--- config.mk ---
export PLATFORM = asap7
export DESIGN_NAME = nor32_1b_sync_flat
export DESIGN_NICKNAME = d
export VERILOG_FILES = /design/src/rtl/nor32_pkg.sv /design/src/rtl/nor32_1b_sync_if.sv /design/src/rtl/nor32_1b_sync_nor4_grp.sv /design/src/rtl/nor32_1b_sync.sv /design/src/flat_wrapper.sv
export SDC_FILE = /design/constraint.sdc
export NUM_CORES = 1
export LEC_CHECK = 0
export BUFFER_PORTS_ARGS = -buffer_cell BUFx2_ASAP7_75t_R
export CAP_MARGIN = 20
export CORE_MARGIN = 1
export CORE_UTILIZATION = 49
export CORNER = TC
export DETAILED_ROUTE_END_ITERATION = 6
export GPL_TIMING_DRIVEN = 1
export PLACE_DENSITY_LB_ADDON = 0.08
export SLEW_MARGIN = 20
export SYNTH_ARGS = -nofsm -noshare
export SYNTH_HDL_FRONTEND = slang
export SYNTH_SLANG_ARGS = --single-unit
--- constraint.sdc ---
# times in ps, capacitances in fF
create_clock -name clk -period 215 [get_ports clk]
set_input_delay 21.5 -clock clk [delete_from_list [all_inputs] [get_ports clk]]
set_output_delay 21.5 -clock clk [all_outputs]
set_load 2 [all_outputs]
--- src/rtl/nor32_pkg.sv ---
// Shared constants and types for the 32-bit zero-detect / lowest-set-bit pipeline.
package nor32_pkg;

    localparam int DATA_W = 32;
    localparam int GRP_W  = 4;
    localparam int NGRP   = 8;
    localparam int IDX_W  = 5;
    localparam int GIDX_W = 2;

    typedef logic [GIDX_W-1:0] grp_idx_t;

endpackage

--- src/rtl/nor32_1b_sync_if.sv ---
// Operand in / flag-and-index out bus between the ALU result and flag logic.
interface nor32_1b_sync_if;
    import nor32_pkg::*;

    logic              in_valid;
    logic [DATA_W-1:0] a;
    logic              out_valid;
    logic              z;
    logic [IDX_W-1:0]  lsb_idx;

    modport master (
        output in_valid,
        output a,
        input  out_valid,
        input  z,
        input  lsb_idx
    );

    modport slave (
        input  in_valid,
        input  a,
        output out_valid,
        output z,
        output lsb_idx
    );

endinterface

--- src/rtl/nor32_1b_sync_nor4_grp.sv ---
// One 4-bit group: any-bit-set flag and the index of its lowest set bit.
module nor4_grp
    import nor32_pkg::*;
(
    input  logic [GRP_W-1:0] g,
    output logic             any,
    output grp_idx_t         idx
);

    // Lowest-first priority within the group; idx is 0 for an empty group.
    always_comb begin
        any = |g;
        idx = '0;
        if (g[0])      idx = 2'd0;
        else if (g[1]) idx = 2'd1;
        else if (g[2]) idx = 2'd2;
        else if (g[3]) idx = 2'd3;
    end

endmodule

--- src/rtl/nor32_1b_sync.sv ---
// Registered 32-bit zero detect with lowest-set-bit index, two-stage pipeline.
// Stage 1 reduces each 4-bit group; stage 2 picks the lowest non-empty group.
module nor32_1b_sync
    import nor32_pkg::*;
(
    input  logic            clk,
    input  logic            rst_n,
    nor32_1b_sync_if.slave  bus
);

    logic [NGRP-1:0]  grp_any_c;
    grp_idx_t         grp_idx_c [NGRP];

    logic             vld_p1;
    logic [NGRP-1:0]  grp_any_p1;
    grp_idx_t         grp_idx_p1 [NGRP];

    logic [IDX_W-1:0] sel_idx_c;

    logic             vld_p2;
    logic             z_p2;
    logic [IDX_W-1:0] lsb_idx_p2;

    for (genvar k = 0; k < NGRP; k++) begin : g_grp
        nor4_grp u_grp (
            .g   (bus.a[k*GRP_W +: GRP_W]),
            .any (grp_any_c[k]),
            .idx (grp_idx_c[k])
        );
    end

    // ---- stage 1: per-group any/idx, loaded only on a valid beat ----
    // Valid always shifts; group results hold when no operand is presented.
    always_ff @(posedge clk or negedge rst_n) begin
        if (!rst_n) begin
            vld_p1     <= 1'b0;
            grp_any_p1 <= '0;
            for (int k = 0; k < NGRP; k++) grp_idx_p1[k] <= '0;
        end else begin
            vld_p1 <= bus.in_valid;
            if (bus.in_valid) begin
                grp_any_p1 <= grp_any_c;
                for (int k = 0; k < NGRP; k++) grp_idx_p1[k] <= grp_idx_c[k];
            end
        end
    end

    // Lowest-first group priority: scanning downward lets the lowest set group win.
    always_comb begin
        sel_idx_c = '0;
        for (int k = NGRP - 1; k >= 0; k--) begin
            if (grp_any_p1[k]) sel_idx_c = {3'(k), grp_idx_p1[k]};
        end
    end

    // ---- stage 2: final flag and index, held while no result is produced ----
    // Reset value z = 1 matches the result for an all-zero operand.
    always_ff @(posedge clk or negedge rst_n) begin
        if (!rst_n) begin
            vld_p2     <= 1'b0;
            z_p2       <= 1'b1;
            lsb_idx_p2 <= '0;
        end else begin
            vld_p2 <= vld_p1;
            if (vld_p1) begin
                z_p2       <= ~|grp_any_p1;
                lsb_idx_p2 <= sel_idx_c;
            end
        end
    end

    assign bus.out_valid = vld_p2;
    assign bus.z         = z_p2;
    assign bus.lsb_idx   = lsb_idx_p2;

endmodule

--- src/flat_wrapper.sv ---
// flat-port wrapper written by rule: the top's interface ports become plain ports
module nor32_1b_sync_flat import nor32_pkg::*;
  (clk, rst_n, bus_in_valid, bus_a, bus_out_valid, bus_z, bus_lsb_idx);
  nor32_1b_sync_if bus_i ();
  input  logic clk;
  input  logic rst_n;
  input wire logic [$bits(bus_i.in_valid)-1:0] bus_in_valid;
  input wire logic [$bits(bus_i.a)-1:0] bus_a;
  output wire logic [$bits(bus_i.out_valid)-1:0] bus_out_valid;
  output wire logic [$bits(bus_i.z)-1:0] bus_z;
  output wire logic [$bits(bus_i.lsb_idx)-1:0] bus_lsb_idx;
  assign bus_i.in_valid = bus_in_valid;
  assign bus_i.a = bus_a;
  assign bus_out_valid = bus_i.out_valid;
  assign bus_z = bus_i.z;
  assign bus_lsb_idx = bus_i.lsb_idx;
  nor32_1b_sync u_core (.clk(clk), .rst_n(rst_n), .bus(bus_i));
endmodule
Word level (Yosys, flattened, before mapping):

Index checks and enable logic that the tools add are counted.

* register bits: 32
* output and inout bits: 7
* input port bits: 35
* logic and storage cells: 63

* reductions and logical operators: 10
* muxes and demuxes: 40

Operators with widths (number)
* 2-to-1 mux 2 bit: 32
* 2-to-1 mux 5 bit: 8
* OR reduction 4 bit: 8
* OR reduction 8 bit: 1
* logical NOT 1 bit: 1

Longest topological paths before layout:

Gate-level depths: netlist (run 1).

* depth after elaboration: 8
* depth in mapped cells: 6
* gate-level depth less buffers: 5

Cells and area by module:

Synthesis (run 1) repeated with hierarchy kept, for this count alone.

* cells, all modules: 200
* area total of the unflattened synthesis: 26.740 um^2

Modules (own cells, without submodules)
* nor32_1b_sync: area an instance 22.307 um^2, cells each 152, times used 1, seq. area each 12.131 um^2
* nor4_grp: area an instance 0.554 um^2, cells each 6, times used 8, seq. area each 0.000 um^2

Worst setup path before layout (run 1):

OpenSTA, ideal clock, no wires.

* kind: flip-flop to flip-flop
* start: reg u_core.grp_any_p1[4]
* end: reg u_core.lsb_idx_p2[0] (netlist: u_core.bus.lsb_idx[0])
* clock period less this slack: 233.2 ps
* slack: -18.2 ps
* arrival time: 224.6 ps
* library setup time: 8.6 ps
* required time: 206.4 ps
* path buffers: 0
* stages on the path, launching flop included: 5
* cell sequence: DFFASRHQNx1 -> OA211x2 -> OA211x2 -> OR4x1 -> AO221x2

* cells in the longest elaborated chain, start to end: 5

Ends and longest elaborated chain
* start: declaration: RTL line nor32_1b_sync.sv:15 `logic [NGRP-1:0] grp_any_p1;`
* start signal: assignment: RTL line nor32_1b_sync.sv:42 `grp_any_p1 <= grp_any_c;`
* 2-to-1 mux 5 bit (5 in series): RTL line nor32_1b_sync.sv:52 `if (grp_any_p1[k]) sel_idx_c = {3'(k), grp_idx_p1[k]};`
* end signal: assignment: RTL line nor32_1b_sync.sv:67 `lsb_idx_p2 <= sel_idx_c;`
* end: declaration: RTL line nor32_1b_sync.sv:22 `logic [IDX_W-1:0] lsb_idx_p2;`

No other way between the ends.
A chain may end at the register's enable or synchronous reset.

Worst setup path after layout (run 1):

* start: reg u_core.grp_any_p1[6]
* end: reg u_core.lsb_idx_p2[0] (netlist: u_core.bus.lsb_idx[0])

* cells in the longest elaborated chain, start to end: 7

Ends and longest elaborated chain (RTL line)
* 2-to-1 mux 5 bit (7 in series): nor32_1b_sync.sv:52

No other way between the ends.

==> results of run 1 <==
==> area by class of cell <==
type                            instances  area share
Tap cell                               52      0.0458
Clock buffer                            7      0.0194
Multi-Input combinational cell        103       0.321
Inverter                               35      0.0467
Tie cell                               32      0.0423
Sequential cell                        32       0.366
Timing Repair Buffer                   68       0.158
==> critical path: cells and delay by family (launching register included) <==
kind / cells / cell delay, ps
DFF: 1 / 63
and+or+nand+nor: 1 / 35
AOI/OAI and AO/OA: 4 / 102
buffers and inverters: 1 / 24
==> kinds of logic after synthesis <==
group / after synthesis / share of synthesized area
other cells: 1 / 0.00176
compound gates: 54 / 0.237
simple gates: 49 / 0.189
buf+inv: 42 / 0.0855
flops: 32 / 0.487
==> power by group through the flow <==
stage / clock, W / sequential (W) / combinational (W)
floorplan: 0 / 0.000153 / 0.0000388
global placement: 0 / 0.000154 / 0.0000678
detailed placement: 0 / 0.000154 / 0.0000684
finish: 0.000102 / 0.000149 / 0.0000728
global route: 0.000108 / 0.000150 / 0.0000774
CTS: 0.000103 / 0.000150 / 0.0000728
==> registers in the layout, summed over array words and instances (netlist names) <==
name,flops
u_core.grp_idx_p1,16
u_core.grp_any_p1,8
u_core.bus.lsb_idx,5
u_core.bus.out_valid,1
u_core.bus.z,1
u_core.vld_p1,1
==> timing repair <==
action | 4_1_cts | 5_1_grt
endpoints found under the hold margin | 43 | 0
pin swaps | 4 | 1
hold buffers | 15 | 0
endpoints found under the setup margin | 3 | 3
==> per-stage QoR <==
step | hold WS (ps) | TNS [ps] | setup slack (ps) | cells | util
6_report | 3.35 | -27.7 | -13.0 | 329 | 0.667
5_1_grt | 1.32 | -44.5 | -18.4 | 329 | 0.667
4_1_cts | 2.47 | -28.5 | -13.4 | 329 | 0.667
3_5_place_dp | 49.3 | -23.1 | -9.18 | 307 | 0.632
3_3_place_gp | 49.9 | -13.5 | -6.25 | 307 | 0.632
2_1_floorplan | -5.17 | -17.3 | -16.0 | 209 | -
==> metal layers <==
| metal | vias to the layer above | global-route usage |
|---|---|---|
| M1 | 783 | - |
| M2 | 1041 | 0.146 |
| M3 | 90 | 0.148 |
| M4 | 24 | 0.0302 |
| M5 | 0 | 0.0310 |
| M6 | 0 | 0 |
| M7 | - | 0 |
==> cell usage in the layout, fill, tap and decap left out <==
cell type,count
BUFx2,62
INVx1,34
DFFASRHQNx1,32
TIEHIx1,32
OAI21x1,17
NOR2x1,12
AO21x1,12
OA21x2,10
OR4x1,10
BUFx3,10
OR5x1,8
OR3x1,8
AND3x1,7
AOI21x1,6
OA211x2,4
AO32x1,2
BUFx6f,2
INVx2,1
AND2x4,1
AND2x2,1
AO22x1,1
NAND2x1,1
AND4x2,1
AO221x1,1
AO221x2,1
BUFx10,1
==> worst paths after layout <==
path	startpoint	end	slack, ps	cells after the start
max in group asynchronous	rst_n	u_core.bus.z	145	2
worst min-delay path	bus_a[18]	u_core.grp_idx_p1[7]	3	4
worst min register to register	u_core.grp_idx_p1[15]	u_core.grp_idx_p1[15]	55	1
worst max-delay path	u_core.grp_any_p1[6]	u_core.bus.lsb_idx[0]	-13	6
min in group asynchronous	rst_n	u_core.grp_idx_p1[14]	4	2
worst max register to register	u_core.grp_any_p1[6]	u_core.bus.lsb_idx[0]	-13	6
==> metrics, run 1 <==
drc violations=0; PwrDens=9790 nW/µm²; num rows=26; peak supply drop=0.00343 V; register share of total power=0.461; failing checks=setup timing; Commonest cells post-synth=INVx1 (35), DFFASRHQNx1 (32), OAI21x1 (17); Synth area leader=DFFASRHQNx1; Critical Path AT=273 ps; GRT overflow=0; GRT Resource Usage Total=0.0725; footprint of the multi-input gates=10.6 µm²; max_cap viols=0; CP max-delay cell=DFFASRHQNx1; Post-CTS Setup Bufs=0; # IOs=42; startpoint types=register; Seq/Total Area, Yosys=0.487; Layout Skew=4.52 ps; CTS sink count=32; antenna viol nets, final=0; Crit. End Element=register; combinational share of power=0.224; post-synthesis cell type count=23; First-pass DRT Iterations=3; critical path type=register to register; # diodes=0; Post-Place Cell Area=31.4 µm²; Net Sw Power=0.000102 W; root buf cell=BUFx2; die width=9.13 µm; Relative slew margins=0.552; Power Internal=0.000223 W; status=finished, violations left; Worst Max-Slew Pin Slew=143 ps; share of cells above drive strength 1=0.339; Final setup viols=3; cts repair resizes=0; DRT iter0 DRCs=26; DRT Wirelength=460 µm; WL M2=170 µm; most common cell in the netlist=INVx1; Layout fillers=270; CTS tree=done; M3 Routed Length=226 µm; input/output buffers=41; core area=49.7 µm²; vias in the first global route=1994; minimum clock period=228 ps; Fmax achieved=4390 MHz; yosys warns=1; WL per Instance=1.40 µm; CTS max path bufs=2; Synth Register Bits=32; WP data required=260 ps; Hold Fails Final Rpt=0; Num CTS Buffers=5; switch share=0.313; post-route cell area=33.1 µm²; area occupied by registers=12.1 µm²; Leak=23.3 nW; Synth Cell Area=24.9 µm²; nets=312; Final period util=1.06; largest net degree at the start of global routing=33; Placer Congestion=0.540; die height=9.13 µm; H-tree depth=2; Mapped Cells=178; syn avg cell area=0.140 µm²; Starting Density=0.501; Synth top area share=0.487; Top FF cell, synth=DFFASRHQNx1; CTS clk-pin slew, worst paths=29 ps; Hold Crit Class=input pin to register; unrepaired setup endpoints after global routing=true; fin worst setup slack=-13.0 ps; top layer in use=M5; total power=0.000324 W; via count=1938; M4 wire len=36 µm; count of pins over their slew limit=0; Die ar.=83.3 µm²; slowest cell delay on critical path=63 ps; Area Growth Syn to Fin=33.1%; Async S/R FF share, synth=1.00; worst-path fanout max=7; post-detail-place hpwl=367 µm; CP Cell Sequence=BUFx6f -> OAI21x1 -> AO21x1 -> OA211x2 -> OR4x1 -> AO221x2; Via density=5.89; Worst-Skew Late Latency=50 ps; first-pass GRT wire length=804 µm; clock network fraction of total power=0.315; main area contributors after synthesis=DFFASRHQNx1 (49%), OAI21x1 (8.0%), INVx1 (6.2%)
No activity file was read; power rests on OpenSTA's default activity.
==> inputs of run 2 (changes only) <==
Settings changed: CORE_MARGIN 1 to 1.5.
==> run 2 against run 1 <==
Effect of this change:
- the flow still finishes with violations (setup timing)
- total power up 2.1%
- sequential cell count unchanged
- sequential share of layout area is 0.37 points lower
- first-iteration DRC count is 65% higher
- setup slack better by 2.7 ps
- via count up 2.0%
- die area rose by 23%
- sequential power about the same
- register-to-register slack better by 3 ps
- clock power up 6%
- clock-buffer cell count stayed put
- largest power group unchanged
- clock skew is 0.30 ps higher
==> metrics, run 2 (same netlist as run 1, synthesis figures left out) <==
total power=0.000331 W (+2.1%); status=finished, violations left; failing checks=setup timing; DRT Wirelength=473 µm (+2.8%); root buf cell=BUFx2; WL M2=175 µm (+2.9%); CTS sink count=32 (unchanged); most common cell after layout, fill and taps aside=BUFx2; Layout Skew=4.82 ps (+0.297 ps); most frequent cells in the layout=BUFx2 (66), INVx1 (34), DFFASRHQNx1 (32), TIEHIx1 (32), OAI21x1 (17); footprint of the multi-input gates=10.6 µm² (unchanged); Leak=23.6 nW (+1.7%); Final period util=1.05 (-0.0125); CTS tree=done; Crit. End Element=register; DRT iter0 DRCs=43 (+65%); Critical Path AT=273 ps (about the same); area occupied by registers=12.1 µm² (unchanged); input/output buffers=41 (unchanged); antenna viol nets, final=0 (unchanged); vias in the first global route=1925 (-3.5%); Largest register FFs=16 (unchanged); fin worst setup slack=-10.3 ps (+2.68 ps); Placer Congestion=0.542 (+0.48%); Worst Max-Slew Pin Slew=94.1 ps (-49.3 ps); max_cap viols=0 (unchanged); critical path type=register to register; H-tree depth=2 (unchanged); Hold Crit Class=input pin to register; # diodes=0 (unchanged); count of pins over their slew limit=0 (unchanged); largest reg by FF count=u_core.grp_idx_p1; first-pass GRT wire length=818 µm (+1.7%); GRT overflow=0 (unchanged); nets=317 (+1.6%); WHS Endpoint=u_core.grp_idx_p1[11]; Fmax achieved=4440 MHz (+1.2%); minimum clock period=225 ps (-2.68 ps); # IOs=42 (unchanged); share of cells above drive strength 1=0.353 (+0.0140); post-detail-place hpwl=379 µm (+3.1%); startpoint types=register; First-pass DRT Iterations=4 (+1); Starting Density=0.521 (+0.0200); M3 Routed Length=219 µm (-3.1%); M4 wire len=49 µm (+36%); r2r setup slk=-10 ps (+3 ps); Hold Fails Final Rpt=0 (unchanged); GRT Resource Usage Total=0.0610 (-0.0115); Worst Hold Launch=bus_a[10]; CTS max path bufs=2 (unchanged); final setup TNS=-21.9 ps (+5.78 ps); die height=10.1 µm (+11%); via count=1976 (+2.0%); CP Cell Sequence=BUFx6f -> OAI21x1 -> AO21x1 -> OA211x2 -> OR4x1 -> AO221x2; num rows=25 (-3.8%); reg2reg start=u_core.grp_any_p1[6]; Inst Count DP=305 (-0.65%); Relative slew margins=0.706 (+0.154); CTS clk-pin slew, worst paths=32 ps (+3 ps); Worst Reg-to-Reg Cells=6 (unchanged); WL per Instance=1.42 µm (+1.6%); CP max-delay cell=DFFASRHQNx1; unrepaired setup endpoints after global routing=true; hold path cells=4 (unchanged); WP data required=262 ps (+2 ps); drc violations=0 (unchanged); Via density=5.93 (+0.74%); largest net degree at the start of global routing=26 (-21%); top layer in use=M5; Final setup viols=3 (unchanged); Die ar.=103 µm² (+23%); Area Growth Syn to Fin=34.4%; end of the worst register-to-register path=u_core.bus.lsb_idx[0]; core area=47.7 µm² (-3.8%); die width=10.1 µm (+11%); slowest cell delay on critical path=63 ps (about the same); worst-path fanout max=6 (-1); Worst-Skew Late Latency=51 ps (about the same); peak supply drop=0.00370 V (+7.9%); Num CTS Buffers=5 (unchanged); non-filler cells, final=333 (+1.2%); DP Worst Slack=-7.11 ps (+2.07 ps); PwrDens=9890 nW/µm² (+1.1%); Layout fillers=265 (-1.9%)
==> run 2: where the power goes <==
part	internal, W	switching (W)	total [W]	leakage (nW)
Clock	0.0000495	0.0000585	0.000108	0.793
Sequential	0.000141	0.00000808	0.000149	5.43
Combinational	0.0000346	0.0000392	0.0000738	17.4
Total	0.000225	0.000106	0.000331	23.6
==> run 2: final cells by class <==
| type | count | area share |
|---|---|---|
| Timing Repair Buffer | 73 | 0.166 |
| Tap cell | 50 | 0.0436 |
| Inverter | 35 | 0.0462 |
| Multi-Input combinational cell | 103 | 0.318 |
| Clock buffer | 7 | 0.0192 |
| Tie cell | 32 | 0.0418 |
| Sequential cell | 32 | 0.363 |
| Clock inverter | 1 | 0.00218 |
==> run 2: how the worst max path moves through the flow <==
stage / start / end / slack (ps) / cells past startpoint
4_1_cts: u_core.grp_any_p1[5] / u_core.bus.lsb_idx[1] / -12 / 6
3_3_place_gp: u_core.grp_any_p1[6] / u_core.bus.lsb_idx[0] / -6 / 6
3_5_place_dp: u_core.grp_any_p1[6] / u_core.bus.lsb_idx[0] / -7 / 6
6_report: u_core.grp_any_p1[6] / u_core.bus.lsb_idx[0] / -10 / 6
5_1_grt: u_core.grp_any_p1[5] / u_core.bus.lsb_idx[1] / -17 / 6
2_1_floorplan: u_core.grp_any_p1[4] / u_core.bus.lsb_idx[0] / -16 / 4
==> run 2: what timing repair did <==
item,in CTS,in global routing
endpoints found under the setup margin,3,3
endpoints found under the hold margin,35,0
pin swaps,5,2
hold buffers,19,0
resized for setup,0,0
setup buffers,1,0
==> run 2: per-stage QoR <==
step                       util  hold WS (ps)  instance area, µm²
after floorplan               -         -5.17                26.3
after global placement    0.655          40.4                31.3
after detailed placement  0.655          40.6                31.3
after CTS                 0.701          1.38                33.5
after global routing      0.701         0.917                33.5
final                     0.701          2.19                33.5
==> run 2: layer usage <==
metal,GRT usage,up-vias
M1,-,794
M2,0.130,1061
M3,0.116,100
M4,0.0310,21
M5,0.0221,0
M6,0,0
M7,0,-
==> run 2: worst max-delay path: cells and delay by family (launching register included) <==
kind	cells	cell delay [ps]
AO/OA/AOI/OAI	4	101
buffers and inverters	1	23
flip-flops	1	63
AND/OR/NAND/NOR	1	35
==> inputs of run 3 (changes only) <==
Settings changed: PLACE_DENSITY from default to 0.74, PLACE_DENSITY_LB_ADDON 0.08 to default.
==> run 3 against run 2 <==
Effect of this change:
- the run still ends with setup timing unresolved
- sequential power barely moved
- hold slack improved by 1.8 ps
- clock-buffer cell count increased by 1
- core utilization grew 0.15 points
- non-clock buffer count unchanged
- setup slack got worse by 1.7 ps
- clock power fell by 5%
- die area stayed put
- sequential cell count unchanged
- final cell count is the same
- critical path type unchanged
- largest cell class unchanged
==> metrics, run 3 (same netlist as run 1, synthesis figures left out) <==
status=finished, violations left; failing checks=setup timing; Final period util=1.06 (+0.00800); largest net degree at the start of global routing=26 (unchanged); GRT overflow=0 (unchanged); drc violations=0 (unchanged); post-detail-place hpwl=382 µm (+0.90%); Final setup viols=3 (unchanged); Die ar.=103 µm² (unchanged); WL per Instance=1.43 µm (+0.42%); Critical Path AT=272 ps (about the same); First-pass DRT Iterations=3 (-1); # IOs=42 (unchanged); unrepaired setup endpoints after global routing=true; first-pass GRT wire length=775 µm (-5.3%); critical path type=register to register; worst-path fanout max=4 (-2); CP max-delay cell=DFFASRHQNx1; num rows=25 (unchanged); Area Growth Syn to Fin=34.7%; CTS sink count=32 (unchanged); Via density=5.95 (+0.25%); CTS max path bufs=2 (unchanged); minimum clock period=227 ps (+1.72 ps); vias in the first global route=1901 (-1.2%); Fmax achieved=4400 MHz (-0.76%); core area=47.7 µm² (unchanged); Relative slew margins=0.745 (+0.0395); CTS tree=done; DP Worst Slack=-9.31 ps (-2.20 ps); Worst Max-Slew Pin Slew=81.5 ps (-12.6 ps); Hold Fails Final Rpt=0 (unchanged); antenna viol nets, final=0 (unchanged); PwrDens=9730 nW/µm² (-1.7%); Layout Skew=3.48 ps (-1.34 ps); Leak=24.0 nW (+1.6%); H-tree depth=2 (unchanged); startpoint types=register; # diodes=0 (unchanged); Worst-Skew Late Latency=50 ps (about the same); most common cell after layout, fill and taps aside=BUFx2; slowest cell delay on critical path=71 ps (+9 ps); count of pins over their slew limit=0 (unchanged); most frequent cells in the layout=BUFx2 (65), INVx1 (34), DFFASRHQNx1 (32), TIEHIx1 (32), OAI21x1 (17); Placer Congestion=0.538 (-0.83%); CTS clk-pin slew, worst paths=28 ps (-3 ps); DRT Wirelength=475 µm (+0.42%); root buf cell=BUFx2; via count=1981 (+0.25%); Layout fillers=281 (+6.0%); CP Cell Sequence=OA211x2 -> OA211x2 -> OR4x1 -> AO221x2; Largest register FFs=16 (unchanged); die height=10.1 µm (unchanged); Hold Crit Class=input pin to register; GRT Resource Usage Total=0.0588 (-0.00221); WP data required=260 ps (-2 ps); die width=10.1 µm (unchanged); max_cap viols=0 (unchanged); largest reg by FF count=u_core.grp_idx_p1; DRT iter0 DRCs=27 (-37%); total power=0.000326 W (-1.5%); peak supply drop=0.00257 V (-30%); Hold WS=4.03 ps (+1.84 ps); nets=317 (unchanged); Crit. End Element=register; share of cells above drive strength 1=0.353 (unchanged); fin util=0.702 (+0.00153); input/output buffers=41 (unchanged); fin worst setup slack=-12.0 ps (-1.72 ps); Starting Density=0.521 (unchanged); Num CTS Buffers=5 (unchanged); CP dominant cell by count=OA211x2
[run 3: cell types whose count changed in the layout (fill, tap and decap cells not counted), sizes merged]
cell and change:
BUF +1, INV -1
[run 3: critical path, delay by kind of cell (launching register included)]
kind | cells | cell delay, ps
AO/OA/AOI/OAI | 3 | 115
flip-flops | 1 | 71
AND/OR/NAND/NOR | 1 | 37
[run 3: timing repair]
action                                  in CTS  in global routing
hold endpoints to repair                    36                  0
setup buffers                                3                  0
hold buffers                                17                  0
resized for setup                            1                  0
endpoints found under the setup margin       3                  3
pin swaps                                    8                  1
[run 3: area by class of cell]
class | instances | area, µm² | area share
tie | 32 | 1.40 | 0.0417
sequential | 32 | 12.1 | 0.362
inverter | 35 | 1.56 | 0.0465
timing repair buffer | 73 | 5.66 | 0.169
multi-input combinational | 103 | 10.6 | 0.317
clock buffer | 8 | 0.685 | 0.0204
tap | 50 | 1.46 | 0.0435
[run 3: metal layers]
| layer | share of wire | track usage | wire [µm] |
|---|---|---|---|
| M7 | 0 | 0 | 0 |
| M6 | 0 | 0 | 0 |
| M5 | 0.080 | 0.0317 | 38 |
| M4 | 0.099 | 0.0262 | 47 |
| M3 | 0.45 | 0.111 | 214 |
| M2 | 0.37 | 0.121 | 174 |
[run 3: final timing paths]
kind,start,slack [ps],to,cells past startpoint
max,u_core.grp_any_p1[4],-12,u_core.bus.lsb_idx[0],4
min,bus_a[10],4,u_core.grp_idx_p1[11],4
max reg2reg,u_core.grp_any_p1[4],-12,u_core.bus.lsb_idx[0],4
min reg2reg,u_core.grp_idx_p1[15],55,u_core.grp_idx_p1[15],1
max in group asynchronous,rst_n,140,u_core.grp_idx_p1[15],4
min in group asynchronous,rst_n,8,u_core.grp_idx_p1[1],3
[run 3: report_power, final]
| part | internal, W | switching, W |
|---|---|---|
| Sequential | 0.000141 | 0.00000803 |
| Combinational | 0.0000348 | 0.0000393 |
| Clock | 0.0000481 | 0.0000546 |
[run 3: metrics by stage]
stage          setup TNS, ps  cell area (µm²)  cells
3_5_place_dp           -20.9             31.3    305
3_3_place_gp           -13.0             31.3    305
4_1_cts                -19.0             33.5    333
6_report               -22.2             33.5    333
2_1_floorplan          -17.3             26.3    209
5_1_grt                -37.0             33.5    333
